<file path="src/rtl/pe_config_loader.sv">
// Assembles 8-bit PE control words from a low-nibble-first stream, writes each one with a
// single-cycle per-PE enable pulse, then enables every PE. Optional parity nibble: CFG_PARITY_EN.
module pe_config_loader #(
  parameter int NUM_PE = 4,
  parameter int CTRL_W = 8
) (
  input  logic                       clock,
  input  logic                       reset,
  input  logic                       start,
  input  logic                       halt,
  input  logic                       cfg_valid,
  input  logic [3:0]                 cfg_nibble,
  output logic                       cfg_ready,
  output logic [NUM_PE*CTRL_W-1:0]   ctrl_out,
  output logic [NUM_PE-1:0]          pe_en,
  output logic                       run,
  output logic                       cfg_err
);
  localparam int IDXW = (NUM_PE > 1) ? $clog2(NUM_PE) : 1;
  localparam logic [IDXW-1:0]   LAST = IDXW'(NUM_PE - 1);
  localparam logic [NUM_PE-1:0] ONE  = NUM_PE'(1);

  typedef enum logic [2:0] {
    S_IDLE, S_LO, S_HI, S_COMMIT, S_RUN
`ifdef CFG_PARITY_EN
    , S_PAR, S_ERROR
`endif
  } state_t;

  state_t                         r_state;
  logic [IDXW-1:0]                r_idx;
  logic [3:0]                     r_lo;
  logic [NUM_PE-1:0][CTRL_W-1:0]  r_ctrl;
  logic [NUM_PE-1:0]              r_pe_en;
  logic                           r_run;
  logic                           w_xfer;
  logic [NUM_PE-1:0]              w_onehot;
`ifdef CFG_PARITY_EN
  logic [3:0]                     r_hi;
  logic                           r_err;
`endif

  always_comb begin
    cfg_ready = 1'b0;
    case (r_state)
      S_LO, S_HI: cfg_ready = 1'b1;
`ifdef CFG_PARITY_EN
      S_PAR:      cfg_ready = 1'b1;
`endif
      default:    cfg_ready = 1'b0;
    endcase
  end

  assign w_xfer   = cfg_valid && cfg_ready;
  assign w_onehot = ONE << r_idx;
  assign ctrl_out = r_ctrl;
  assign pe_en    = r_pe_en;
  assign run      = r_run;
`ifdef CFG_PARITY_EN
  assign cfg_err  = r_err;
`else
  assign cfg_err  = 1'b0;
`endif

  always_ff @(posedge clock) begin
    if (reset) begin
      r_state <= S_IDLE;
      r_idx   <= '0;
      r_lo    <= '0;
      r_ctrl  <= '0;
      r_pe_en <= '0;
      r_run   <= 1'b0;
`ifdef CFG_PARITY_EN
      r_hi    <= '0;
      r_err   <= 1'b0;
`endif
    end else begin
      case (r_state)
        S_IDLE: if (!halt && start) begin
          r_state <= S_LO;
          r_idx   <= '0;
        end
        S_LO: begin
          if (halt) r_state <= S_IDLE;
          else if (w_xfer) begin
            r_lo    <= cfg_nibble;
            r_state <= S_HI;
          end
        end
        S_HI: begin
          if (halt) r_state <= S_IDLE;
          else if (w_xfer) begin
`ifdef CFG_PARITY_EN
            r_hi    <= cfg_nibble;
            r_state <= S_PAR;
`else
            // Word and its enable pulse land on the same edge; the PE samples on the next one.
            r_ctrl[r_idx] <= {cfg_nibble, r_lo};
            r_pe_en       <= w_onehot;
            r_state       <= S_COMMIT;
`endif
          end
        end
`ifdef CFG_PARITY_EN
        S_PAR: begin
          if (halt) r_state <= S_IDLE;
          else if (w_xfer) begin
            if (cfg_nibble[0] == ^{r_hi, r_lo}) begin
              r_ctrl[r_idx] <= {r_hi, r_lo};
              r_pe_en       <= w_onehot;
              r_state       <= S_COMMIT;
            end else begin
              r_err   <= 1'b1;
              r_pe_en <= '0;
              r_state <= S_ERROR;
            end
          end
        end
        S_ERROR: if (!halt && start) begin
          r_err   <= 1'b0;
          r_idx   <= '0;
          r_state <= S_LO;
        end
`endif
        S_COMMIT: begin
          if (halt) begin
            r_pe_en <= '0;
            r_state <= S_IDLE;
          end else if (r_idx == LAST) begin
            r_pe_en <= '1;
            r_run   <= 1'b1;
            r_state <= S_RUN;
          end else begin
            r_pe_en <= '0;
            r_idx   <= r_idx + IDXW'(1);
            r_state <= S_LO;
          end
        end
        S_RUN: if (halt) begin
          r_pe_en <= '0;
          r_run   <= 1'b0;
          r_state <= S_IDLE;
        end
        default: r_state <= S_IDLE;
      endcase
    end
  end
endmodule
</file>
<file path="config.mk">
export PLATFORM = ihp-sg13g2
export DESIGN_NAME = pe_config_loader
export DESIGN_NICKNAME = d
export VERILOG_FILES = /design/src/rtl/pe_config_loader.sv
export SDC_FILE = /design/constraint.sdc
export NUM_CORES = 1
export LEC_CHECK = 0
export ABC_CLOCK_PERIOD_IN_PS = 1300
export BUFFER_PORTS_ARGS = -buffer_cell sg13g2_buf_1
export CORE_UTILIZATION = 42
export CTS_BUF_LIST = sg13g2_buf_4 sg13g2_buf_8
export CTS_CLUSTER_SIZE = 6
export DETAILED_ROUTE_END_ITERATION = 10
export PLACE_DENSITY = 0.74
export SYNTH_ARGS = -nofsm -noshare
export SYNTH_HDL_FRONTEND = slang
export SYNTH_SLANG_ARGS = --single-unit
</file>
<file path="constraint.sdc">
create_clock -name clock -period 1.3 [get_ports clock]
set_input_delay 0.325 -clock clock [delete_from_list [all_inputs] [get_ports clock]]
set_output_delay 0.325 -clock clock [all_outputs]
set_load 0.05 [all_outputs]
</file>
Word level (Yosys, flattened, before mapping)

Cells that the tools add are included.
W data, S select, Z words.

Output and inout port bits: 39
Word-level logic and storage cells: 70
Register bits: 46
Input bits: 9

Bitwise operators: 1
Reduce and logical (&&, ||, !) cells: 15
$lt $le $gt $ge: 2
$add $sub $neg: 1
Shift-type cells: 1
Equal/unequal tests: 14
Mux-type cells: 27

Operators with widths:

| cell                  | count |
|---|---|
| $bwmux W32            | 1 |
| $mux W3               | 8 |
| $mux W4               | 5 |
| $demux W8 S2          | 1 |
| $reduce_and A4 Y1     | 4 |
| $pmux W3 S5           | 1 |
| $ne A2 B2 Y1 const B  | 7 |
| $pmux W4 S3           | 1 |
| $mux W8               | 1 |
| $eq A3 B2 Y1 const B  | 2 |
| $mux W2               | 3 |
| $ne A3 B3 Y1 const B  | 2 |
| $reduce_and A3 Y1     | 2 |
| $mux W1               | 4 |
| $pmux W2 S2           | 1 |
| $reduce_bool A2 Y1    | 2 |
| $shl A1 B2 Y4 const A | 1 |
| $eq A3 B1 Y1 const B  | 1 |
| $eq A3 B3 Y1 const B  | 1 |
| $logic_and A1 B1 Y1   | 3 |
| $logic_not A3 Y1      | 1 |
| $lt A2 B3 Y1 const B  | 1 |
| $reduce_bool A3 Y1    | 1 |
| $add A2 B1 Y2 const B | 1 |
| 6 further kinds       | 6 |

Longest topological paths before layout

Gate-level depths: netlist of run 1.

Depth in word-level cells: 7
Gate-level depth with buffers: 7
Gate-level depth less buffers: 4

Worst setup path after synthesis of run 1

OpenSTA, ideal clock, no wires.

Kind: reg2out
Start: reg r_state[1]
End: out cfg_ready
Arrival: 0.796 ns
Data required time: 0.975 ns
Path buffers: 1
Stages on the path, launching flop included: 4
Slack: 0.179 ns
Cells stage by stage: dfrbpq_1 -> buf_4 -> xor2_1 -> nor2b_1

Longest elaborated chain between the ends: 3
Elaborated cells on any way between the ends: 4
Those cells by class: eq/ne (2); mux (1); reduce/logical (1)

RTL lines:

| item                                                | RTL line | RTL |
|---|---|---|
| from (decl)                                         | 30       | `state_t r_state;` |
| from (signal assigned)                              | 67       | `r_state <= S_IDLE;` |
| from (signal assigned)                              | 80       | `r_state <= S_LO;` |
| from (signal assigned)                              | 84       | `if (halt) r_state <= S_IDLE;` |
| $eq A3 B2 Y1 / $eq A3 B1 Y1 (equally long branches) | 45       | `case (r_state)` |
| $reduce_or A2 Y1 *                                  | 45       |  |
| $mux W1 *                                           | 45       |  |
| to (decl)                                           | 13       | `output logic cfg_ready,` |

Every way passes the cells marked *; elsewhere a longest branch is shown, timed or not.

Worst setup path after layout of run 1

Start: reg r_state[0]
End: out cfg_ready

The elaborated chain is that of the path after synthesis.

==> impl_metrics.yaml, run 1 <==
finish:
  nNetsFinal: 357
  final_cell_mix: "buf_1 (66), nand2_1 (62), tiehi (46)"
  multi_input_area_sq_um: 1580
  finalCoreUtilization_pct: 52.1
  num_antenna_cells: 0
  register_area_sq_um: 2260
  fillers: 543
  layout-drive-gt1-share_pct: 5.17
  area_growth_pct: 18.6
  final_common_cell: "buf_1"
detailed_routing:
  vias_per_cell: 5.39
  firstDrtPassIters: 4
  wl_metal3_um: 3330
  routed_wl_um: 7550
  wl_per_cell_um: 21.7
  metal4WireLength_um: 187
  num_vias: 1875
  drt-metal2-wl_um: 4030
  top_layer_used: "Metal4"
  drcViolationCount: 0
  ant_nets: 0
  drtIter0Drc: 73
sta:
  rsz0062_at_grt: "no"
  skew_ns: 0.00547
  final_max_slew_viol_count: 0
  fmaxAchievable_mhz: 823
  slew_headroom_pct: 87.3
  post-route-min-period_ns: 1.21
  tns_ns: 0
  fanout_violations: 0
  finalSetupViolCount: 0
  finalHoldViolCount: 0
  min_period_over_period_pct: 93.4
  tightest_slew_ns: 0.319
floorplan:
  num_tap_cells: 0
  start_util_pct: 43.9
  core_area_sq_um: 9250
  die_y_um: 133
  rows: 25
  dieArea_sq_um: 17800
  io-pin-count: 48
  dieWidth_um: 133
clock_network:
  numCtsBuffers: 9
  clock_latency_ns: 0.23
  h-tree-depth: 3
  ctsHoldBuffers: 0
  cts_tree: "done"
  cts_setup_buffers: 0
  cts_sinks: 46
  cts_root_buf: "buf_4"
  clockBufferDepth: 2
  clkTransAtPathRegs_ns: 0.04
pwr:
  peakVddDrop_v: 0.00640
  power.density_nw_per_um2: 551
  leakagePower_nw: 289
place:
  portBuffers: 46
  place.gp.congestion: 0.473
  dpl.hpwl_um: 5860
hold_path:
  whs_path_depth: 2
  min_to: "ctrl_out[14]"
  worstHoldStart: "ctrl_out[14]"
  hp-class: "reg2reg"
critical_path:
  cp.required_ns: 0.98
  critical_path_peak_fanout: 8
  arrival_ns: 0.89
  critPathLaunchType: "register"
  worstReg2RegEnd: "ctrl_out[28]"
  worst_r2r_path_depth: 6
  cp-end-kind: "output port"
  path_class: "reg2out"
  rrSetupSlack_ns: 0.23
  worstReg2RegStart: "r_state[1]"
run:
  drv_cap: 0
synth:
  synth_seq_area_share_pct: 55.4
  synth_cell_type_count: 31
  syn_inst: 242
  synthMuxAreaShare_pct: 0
  synth-compound-area-share_pct: 11.8
  syn_area_sq_um: 4060
  avgSynthCellArea_sq_um: 16.8
  yosysTopAreaCellShare_pct: 55.4
  synth_warnings: 1
  synth_area_leaders: "dfrbpq_1 (55%), nand2_1 (11%), a21oi_1 (9.6%), nand2b_1 (3.8%), nor3_1 (2.2%)"
  ys_ff_latch: 46
  synth_comb_area_leader: "simple AND/OR/NAND/NOR gates"
  synthXorXnorAreaFrac_pct: 0.357
  synth_area_leader_cell: "dfrbpq_1"
  synth-simple-area-share_pct: 26.7
grt:
  grt_pass1_vias: 1956
  gr-total-overflow: 0
  grt_pass1_wl_um: 12000
  antenna_found_initial: 0
  grt_max_degree: 9
  gr-usage-all-layers_pct: 6.04
outcome:
  status: "finished clean"
## flip-flops by register name (all words and copies together) (netlist names)
name / count
ctrl_out: 32
pe_en: 4
r_lo: 4
r_state: 3
r_idx: 2
run: 1
## worst max-delay path, stage by stage, from the launching register on
cell,delay (ns)
dfrbpq_2,0.24
xor2_1,0.15
nor2b_1,0.12
buf_2,0.16
## where the power goes
part	switching (mW)	internal (mW)
Clock	0.302	0.259
Combinational	0.106	0.0440
Sequential	0.0150	1.93
Total	0.423	2.23
## worst max-delay path by stage
| stage | start | end | cells after the start |
|---|---|---|---|
| finish | r_state[0] | cfg_ready | 3 |
| global route | r_state[0] | cfg_ready | 3 |
| CTS | r_state[0] | cfg_ready | 3 |
| detailed placement | halt | ctrl_out[29] | 6 |
| global placement | halt | ctrl_out[26] | 6 |
| floorplan | r_state[1] | cfg_ready | 3 |
## routing by layer
layer | vias up | global-route usage [%]
Metal1 | 1024 | -
Metal5 | - | 0
Metal2 | 820 | 14.5
Metal3 | 31 | 9.82
Metal4 | 0 | 0.424
## metrics by stage
step	area [sq um]	cells	setup slack, ns	power (mW)	hold WS [ns]
after CTS	4820	348	0.00608	2.67	0.302
after global routing	4820	348	0.0169	2.74	0.308
after floorplan	4390	287	0.179	2.08	0.303
final	4820	348	0.0857	2.66	0.297
after detailed placement	4670	337	0.0559	2.11	0.289
after global placement	4670	337	0.0931	2.11	0.283
## cell usage after synthesis (all sizes together)
library cell	number
inv	2
and4	3
tiehi	1
a22oi	3
xor2	1
and3	1
nand3	3
a21o	1
nor2b	5
tielo	1
nor4	4
buf	17
or4	3
a21oi	43
nand4	2
and2	2
dfrbpq	46
nand2	62
nand3b	1
nand2b	19
nor2	9
nor3	10
a221oi	3
## logic make-up after synthesis
| family | count (synthesis) |
|---|---|
| AND/OR/NAND/NOR | 124 |
| flip-flops | 46 |
| buffers and inverters | 19 |
| AO/OA/AOI/OAI | 50 |
| other | 2 |
| XOR/XNOR | 1 |
## final cells by class
class,count,share of cell area [%]
multi-input combinational,175,32.8
clock inverter,2,0.226
inverter,2,0.226
timing repair buffer,67,10.1
sequential,46,46.8
clock buffer,9,2.71
tie,47,7.08
## what timing repair did
action                     CTS  global route
pin swaps                    0             0
resized for setup            1             2
setup endpoints to repair    1             1
Note: power is estimated with default switching activity, not from simulation.
==> run 2: changes to the inputs <==
--- a/config.mk
+++ b/config.mk
@@ -5,13 +5,14 @@
 export SDC_FILE = /design/constraint.sdc
 export NUM_CORES = 1
 export LEC_CHECK = 0
+export ABC_AREA = 1
 export ABC_CLOCK_PERIOD_IN_PS = 1300
 export BUFFER_PORTS_ARGS = -buffer_cell sg13g2_buf_1
 export CORE_UTILIZATION = 42
 export CTS_BUF_LIST = sg13g2_buf_4 sg13g2_buf_8
 export CTS_CLUSTER_SIZE = 6
 export DETAILED_ROUTE_END_ITERATION = 10
-export PLACE_DENSITY = 0.74
+export PLACE_DENSITY = 0.75
 export SYNTH_ARGS = -nofsm -noshare
 export SYNTH_HDL_FRONTEND = slang
 export SYNTH_SLANG_ARGS = --single-unit
==> run 2 against run 1 <==
Clock skew decreased by 0.0014 ns. Combinational power increased by 5%. Die area decreased by 2.3%. Wire length decreased by 2.4%. First-iteration DRC count increased by 8.2%. Register-to-register slack got worse by 0.11 ns. Area after synthesis decreased by 3.2%. Global-route usage about the same. Final area increased by 0.87%. Via count decreased by 3.5%.
==> impl_metrics.yaml, run 2 <==
place:
  portBuffers: 46
  dp.cells: 345
  dpl-instance-area_sq_um: 4640
  place.gp.congestion: 0.472
  dpl.hpwl_um: 5820
detailed_routing:
  vias_per_cell: 5.04
  wl_metal3_um: 2920
  num_vias: 1809
  routed_wl_um: 7370
  metal4WireLength_um: 55
  drt-metal2-wl_um: 4400
  firstDrtPassIters: 4
  wl_per_cell_um: 20.5
  ant_nets: 0
  drtIter0Drc: 79
  drcViolationCount: 0
synth:
  synth_warnings: 1
  syn_area_sq_um: 3940
  yosysTopAreaCellShare_pct: 57.3
  avgSynthCellArea_sq_um: 15.9
  synth.most_common_cell: "nor2_1"
  yosys-top-cells-count: "nor2_1 (53), dfrbpq_1 (46), a21oi_1 (24)"
  ys.flop_type: "dfrbpq_1"
  ys_ff_latch: 46
  synth_seq_area_share_pct: 57.3
  syn_inst: 247
  synth_area_leaders: "dfrbpq_1 (57%), nor2_1 (9.8%), a21oi_1 (5.5%), nor3_1 (5.3%), nand3_1 (4.1%)"
  synth_area_leader_cell: "dfrbpq_1"
  synth_cell_type_count: 23
clock_network:
  clkTransAtPathRegs_ns: 0.04
  h-tree-depth: 3
  cts_sinks: 46
  clock_latency_ns: 0.23
  cts_root_buf: "buf_4"
  numCtsBuffers: 9
  cts_tree: "done"
  clockBufferDepth: 2
sta:
  tns_ns: 0
  post-route-min-period_ns: 1.22
  rsz0062_at_grt: "no"
  slew_headroom_pct: 88.0
  skew_ns: 0.00408
  min_period_over_period_pct: 93.5
  fmaxAchievable_mhz: 822
  tightest_slew_ns: 0.301
  finalSetupViolCount: 0
  final_max_slew_viol_count: 0
  fanout_violations: 0
  hold_ws_ns: 0.304
  finalHoldViolCount: 0
grt:
  grt_pass1_wl_um: 11800
  grt_pass1_vias: 1890
  antenna_found_initial: 0
  gr-total-overflow: 0
  gr-usage-all-layers_pct: 6.07
  grt_max_degree: 9
finish:
  finalCoreUtilization_pct: 53.3
  nNetsFinal: 368
  num_antenna_cells: 0
  final_cell_mix: "buf_1 (58), nor2_1 (52), dfrbpq_1 (46), tiehi (46), a21oi_1 (24)"
  fin_area_sq_um: 4860
  largest_reg_flops: 32
  layout-drive-gt1-share_pct: 9.75
  final_common_cell: "buf_1"
  instances_no_fill: 359
  area_growth_pct: 23.5
floorplan:
  io-pin-count: 48
  num_tap_cells: 0
  die_y_um: 132
  dieWidth_um: 132
  dieArea_sq_um: 17400
  core_area_sq_um: 9120
  rows: 25
  start_util_pct: 43.2
critical_path:
  cp.required_ns: 0.98
  critical_path_peak_fanout: 5
  cp-end-kind: "output port"
  arrival_ns: 0.89
  worstReg2RegStart: "r_state[1]"
  worst_r2r_path_depth: 10
  worstReg2RegEnd: "ctrl_out[27]"
  critPathLaunchType: "register"
  path_class: "reg2out"
  rrSetupSlack_ns: 0.12
run:
  drv_cap: 0
hold_path:
  whs_path_depth: 2
  hp-class: "reg2reg"
  worstHoldStart: "ctrl_out[19]"
  min_to: "ctrl_out[19]"
pwr:
  peakVddDrop_v: 0.00583
  leakagePower_nw: 275
  power.density_nw_per_um2: 549
outcome:
  status: "finished clean"
## run 2: cell count changes after synthesis, moves of 13 or more
cell / previous run / this run
a21oi_1: 43 / 24
inv_1: 2 / 16
nand2_1: 62 / 19
nand2b_1: 17 / 4
nand3_1: 3 / 18
nor2_1: 8 / 53
nor3_1: 10 / 23
## run 2: final cells by class
type                    instances  area [sq um]
multi-input cells             168          1450
fillers                       556          4260
flip-flops and latches         46          2250
tie cells                      47           341
clock inverters                 2          10.9
repair buffers                 64           519
clock buffers                   9           131
inverters                      23           152
## run 2: logic make-up after synthesis
logic type / count (synthesis) / synth area share (%)
and+or+nand+nor: 138 / 29.8
DFF: 46 / 57.3
other: 2 / 0.369
buffers and inverters: 31 / 5.53
AOI/OAI and AO/OA: 30 / 7.05
## run 2: layer usage
metal	track usage, %	vias to the layer above	part of all wire, %
Metal5	0	-	0
Metal4	0	0	0.75
Metal3	8.56	14	40
Metal2	16.8	775	60
Metal1	-	1020	-
## run 2: worst max path at each step
| stage | cells after the start | start | endpoint | slack (ns) |
|---|---|---|---|---|
| 2_1_floorplan | 9 | r_state[1] | ctrl_out[13] | 0.15 |
| 3_3_place_gp | 8 | halt | ctrl_out[15] | 0.01 |
| 3_5_place_dp | 7 | cfg_valid | ctrl_out[11] | 0.009 |
| 4_1_cts | 9 | r_state[1] | ctrl_out[12] | 0.008 |
| 5_1_grt | 9 | r_state[1] | pe_en[0] | 0.004 |
| 6_report | 4 | r_state[1] | cfg_ready | 0.08 |
## run 2: per-stage QoR
stage          power (mW)  worst slack (ns)
4_1_cts              2.68           0.00809
3_5_place_dp         2.13           0.00889
3_3_place_gp         2.13            0.0143
2_1_floorplan        2.09             0.151
6_report             2.67            0.0840
5_1_grt              2.76           0.00373
## run 2: timing repair
item	in CTS	in global routing
setup buffers	0	3
endpoints found under the setup margin	0	35
resized for setup	0	10
hold buffers	0	0
hold endpoints to repair	0	0
## run 2: critical path, stage by stage, from the launching register on
cell and delay, ns:
dfrbpq_1 0.24, inv_4 0.04, nand3_1 0.11, nand2_2 0.07, buf_1 0.21
## run 2: power by group
group	switching, mW	internal (mW)
logic	0.114	0.0425
clock network	0.298	0.259
registers	0.0171	1.94
==> run 3: changes to the inputs <==
--- a/config.mk
+++ b/config.mk
@@ -7,12 +7,12 @@
 export LEC_CHECK = 0
 export ABC_AREA = 1
 export ABC_CLOCK_PERIOD_IN_PS = 1300
-export BUFFER_PORTS_ARGS = -buffer_cell sg13g2_buf_1
 export CORE_UTILIZATION = 42
 export CTS_BUF_LIST = sg13g2_buf_4 sg13g2_buf_8
 export CTS_CLUSTER_SIZE = 6
 export DETAILED_ROUTE_END_ITERATION = 10
-export PLACE_DENSITY = 0.75
+export DONT_BUFFER_PORTS = 1
+export PLACE_DENSITY = 0.69
 export SYNTH_ARGS = -nofsm -noshare
 export SYNTH_HDL_FRONTEND = slang
 export SYNTH_SLANG_ARGS = --single-unit
==> run 3 against run 2 <==
Fmax about the same. Sequential cell count is the same. Critical path depth unchanged. Cell count shrank 15%. Wire length decreased by 5.1%. Clock-buffer cell count stayed put. Clock power barely moved. Register-to-register slack got worse by 0.02 ns. Critical endpoint unchanged. Largest power group unchanged. Highest routed layer unchanged.
==> impl_metrics.yaml, run 3 (synthesis results as in run 2) <==
pwr:
  leakagePower_nw: 307
  clkPwrFrac_pct: 21.1
  pwr-share-seq_pct: 74.6
  p_int_mw: 2.23
  peakVddDrop_v: 0.00385
  power_switching_mw: 0.404
  power.density_nw_per_um2: 594
  power_mw: 2.64
  switching_share_pct: 15.3
  comb_power_share_pct: 4.3
detailed_routing:
  ant_nets: 0
  num_vias: 1643
  routed_wl_um: 6990
  firstDrtPassIters: 4
  vias_per_cell: 5.40
  drcViolationCount: 0
  wl_per_cell_um: 23.0
  drtIter0Drc: 93
grt:
  gr-usage-all-layers_pct: 5.75
  grt_max_degree: 40
  antenna_found_initial: 0
  grt_pass1_vias: 1587
  grt_pass1_wl_um: 10800
  gr-total-overflow: 0
clock_network:
  cts_sinks: 46
  cts_root_buf: "buf_4"
  clkTransAtPathRegs_ns: 0.04
  ctsHoldBuffers: 0
  numCtsBuffers: 9
  clockBufferDepth: 2
  h-tree-depth: 3
  clock_latency_ns: 0.23
  cts_tree: "done"
critical_path:
  cp-end-kind: "output port"
  arrival_ns: 0.89
  max_stage_delay_ns: 0.23
  cp.required_ns: 0.98
  worst-path-buf-inv: 2
  cp_top_family: "buffers and inverters"
  path_class: "reg2out"
  rrSetupSlack_ns: 0.10
  critPathLaunchType: "register"
  critical_path_peak_fanout: 5
  path_cells: "inv_4 -> nand3_1 -> nand2_2 -> buf_1"
  crit_path_top_delay_cell: "buf_1"
finish:
  register_area_sq_um: 2260
  final_cell_mix: "nor2_1 (53), tiehi (46), dfrbpq_1 (44)"
  largest_reg_flops: 32
  multi_input_area_sq_um: 1450
  num_antenna_cells: 0
  nNetsFinal: 313
  final_common_cell: "nor2_1"
  area_growth_pct: 12.8
  layout-drive-gt1-share_pct: 11.2
  fillers: 542
run:
  drv_cap: 0
floorplan:
  core_area_sq_um: 9120
  io-pin-count: 48
  dieWidth_um: 132
  dieArea_sq_um: 17400
  rows: 25
  start_util_pct: 43.2
  die_y_um: 132
  num_tap_cells: 0
place:
  dpl.hpwl_um: 5400
  pre_cts_ws_ns: 0.0594
  place.gp.congestion: 0.475
  portBuffers: 0
sta:
  tightest_slew_ns: 0.296
  finalHoldViolCount: 0
  skew_ns: 0.00290
  rsz0062_at_grt: "no"
  setup_ws_ns: 0.0845
  finalSetupViolCount: 0
  final_max_slew_viol_count: 0
  fanout_violations: 0
  min_period_over_period_pct: 93.5
  post-route-min-period_ns: 1.22
  fmaxAchievable_mhz: 823
  slew_headroom_pct: 88.2
  tns_ns: 0
hold_path:
  hp-class: "in2reg"
outcome:
  status: "finished clean"
run 3: cell count changes in the layout (fill, tap and decap cells not counted), moves of 2 or more:
cell,previous run,this run
buf_2,3,1
buf_8,3,1
dfrbpq_1,46,44
dfrbpq_2,0,2
buf_4,9,11
buf_1,58,5
run 3: area by class of cell:
class	instances	area share (%)
Sequential cell	46	50.8
Multi-Input combinational cell	168	32.7
Tie cell	47	7.68
Inverter	23	3.43
Clock buffer	9	2.94
Timing Repair Buffer	9	2.21
Clock inverter	2	0.245
run 3: final timing paths:
check              from           end  cells past startpoint
max          r_state[1]     cfg_ready                      4
min               reset  ctrl_out[17]                      1
max reg2reg  r_state[1]    r_state[0]                      8
min reg2reg    r_idx[0]      r_idx[0]                      2
run 3: timing repair:
| item | in CTS | in global routing |
|---|---|---|
| gates resized for setup | 0 | 6 |
| endpoints found under the setup margin | 0 | 34 |
| setup buffers | 0 | 1 |
run 3: worst register-to-register path, delay by kind of cell, from the launching register on:
family	cells	stage delay, ns
flops	1	0.22
buf+inv	2	0.26
compound gates	2	0.25
simple gates	4	0.35
run 3: metrics by stage:
step	hold slack, ns	utilization [%]	instances	cell area, sq um
after global placement	0.327	46.7	292	4260
final	0.149	48.7	304	4440
after floorplan	0.298	-	292	4260
after detailed placement	0.333	46.7	292	4260
after global routing	0.143	48.7	304	4440
after CTS	0.153	48.3	303	4400
run 3: per-layer routing:
metal / part of all wire [%] / up-vias / wire length (um) / GRT usage, %
Metal1: - / 907 / - / -
Metal5: 0 / - / 0 / 0
Metal2: 56 / 711 / 3900 / 15.2
Metal4: 1.9 / 0 / 130 / 0.136
Metal3: 42 / 25 / 2960 / 8.58
run 3: power by group through the flow:
stage / logic, mW / clock network (mW) / registers (mW)
final: 0.114 / 0.556 / 1.97
after detailed placement: 0.110 / 0 / 1.99
after floorplan: 0.104 / 0 / 1.98
after global placement: 0.109 / 0 / 1.99
after global routing: 0.128 / 0.633 / 1.97
after CTS: 0.111 / 0.576 / 1.96
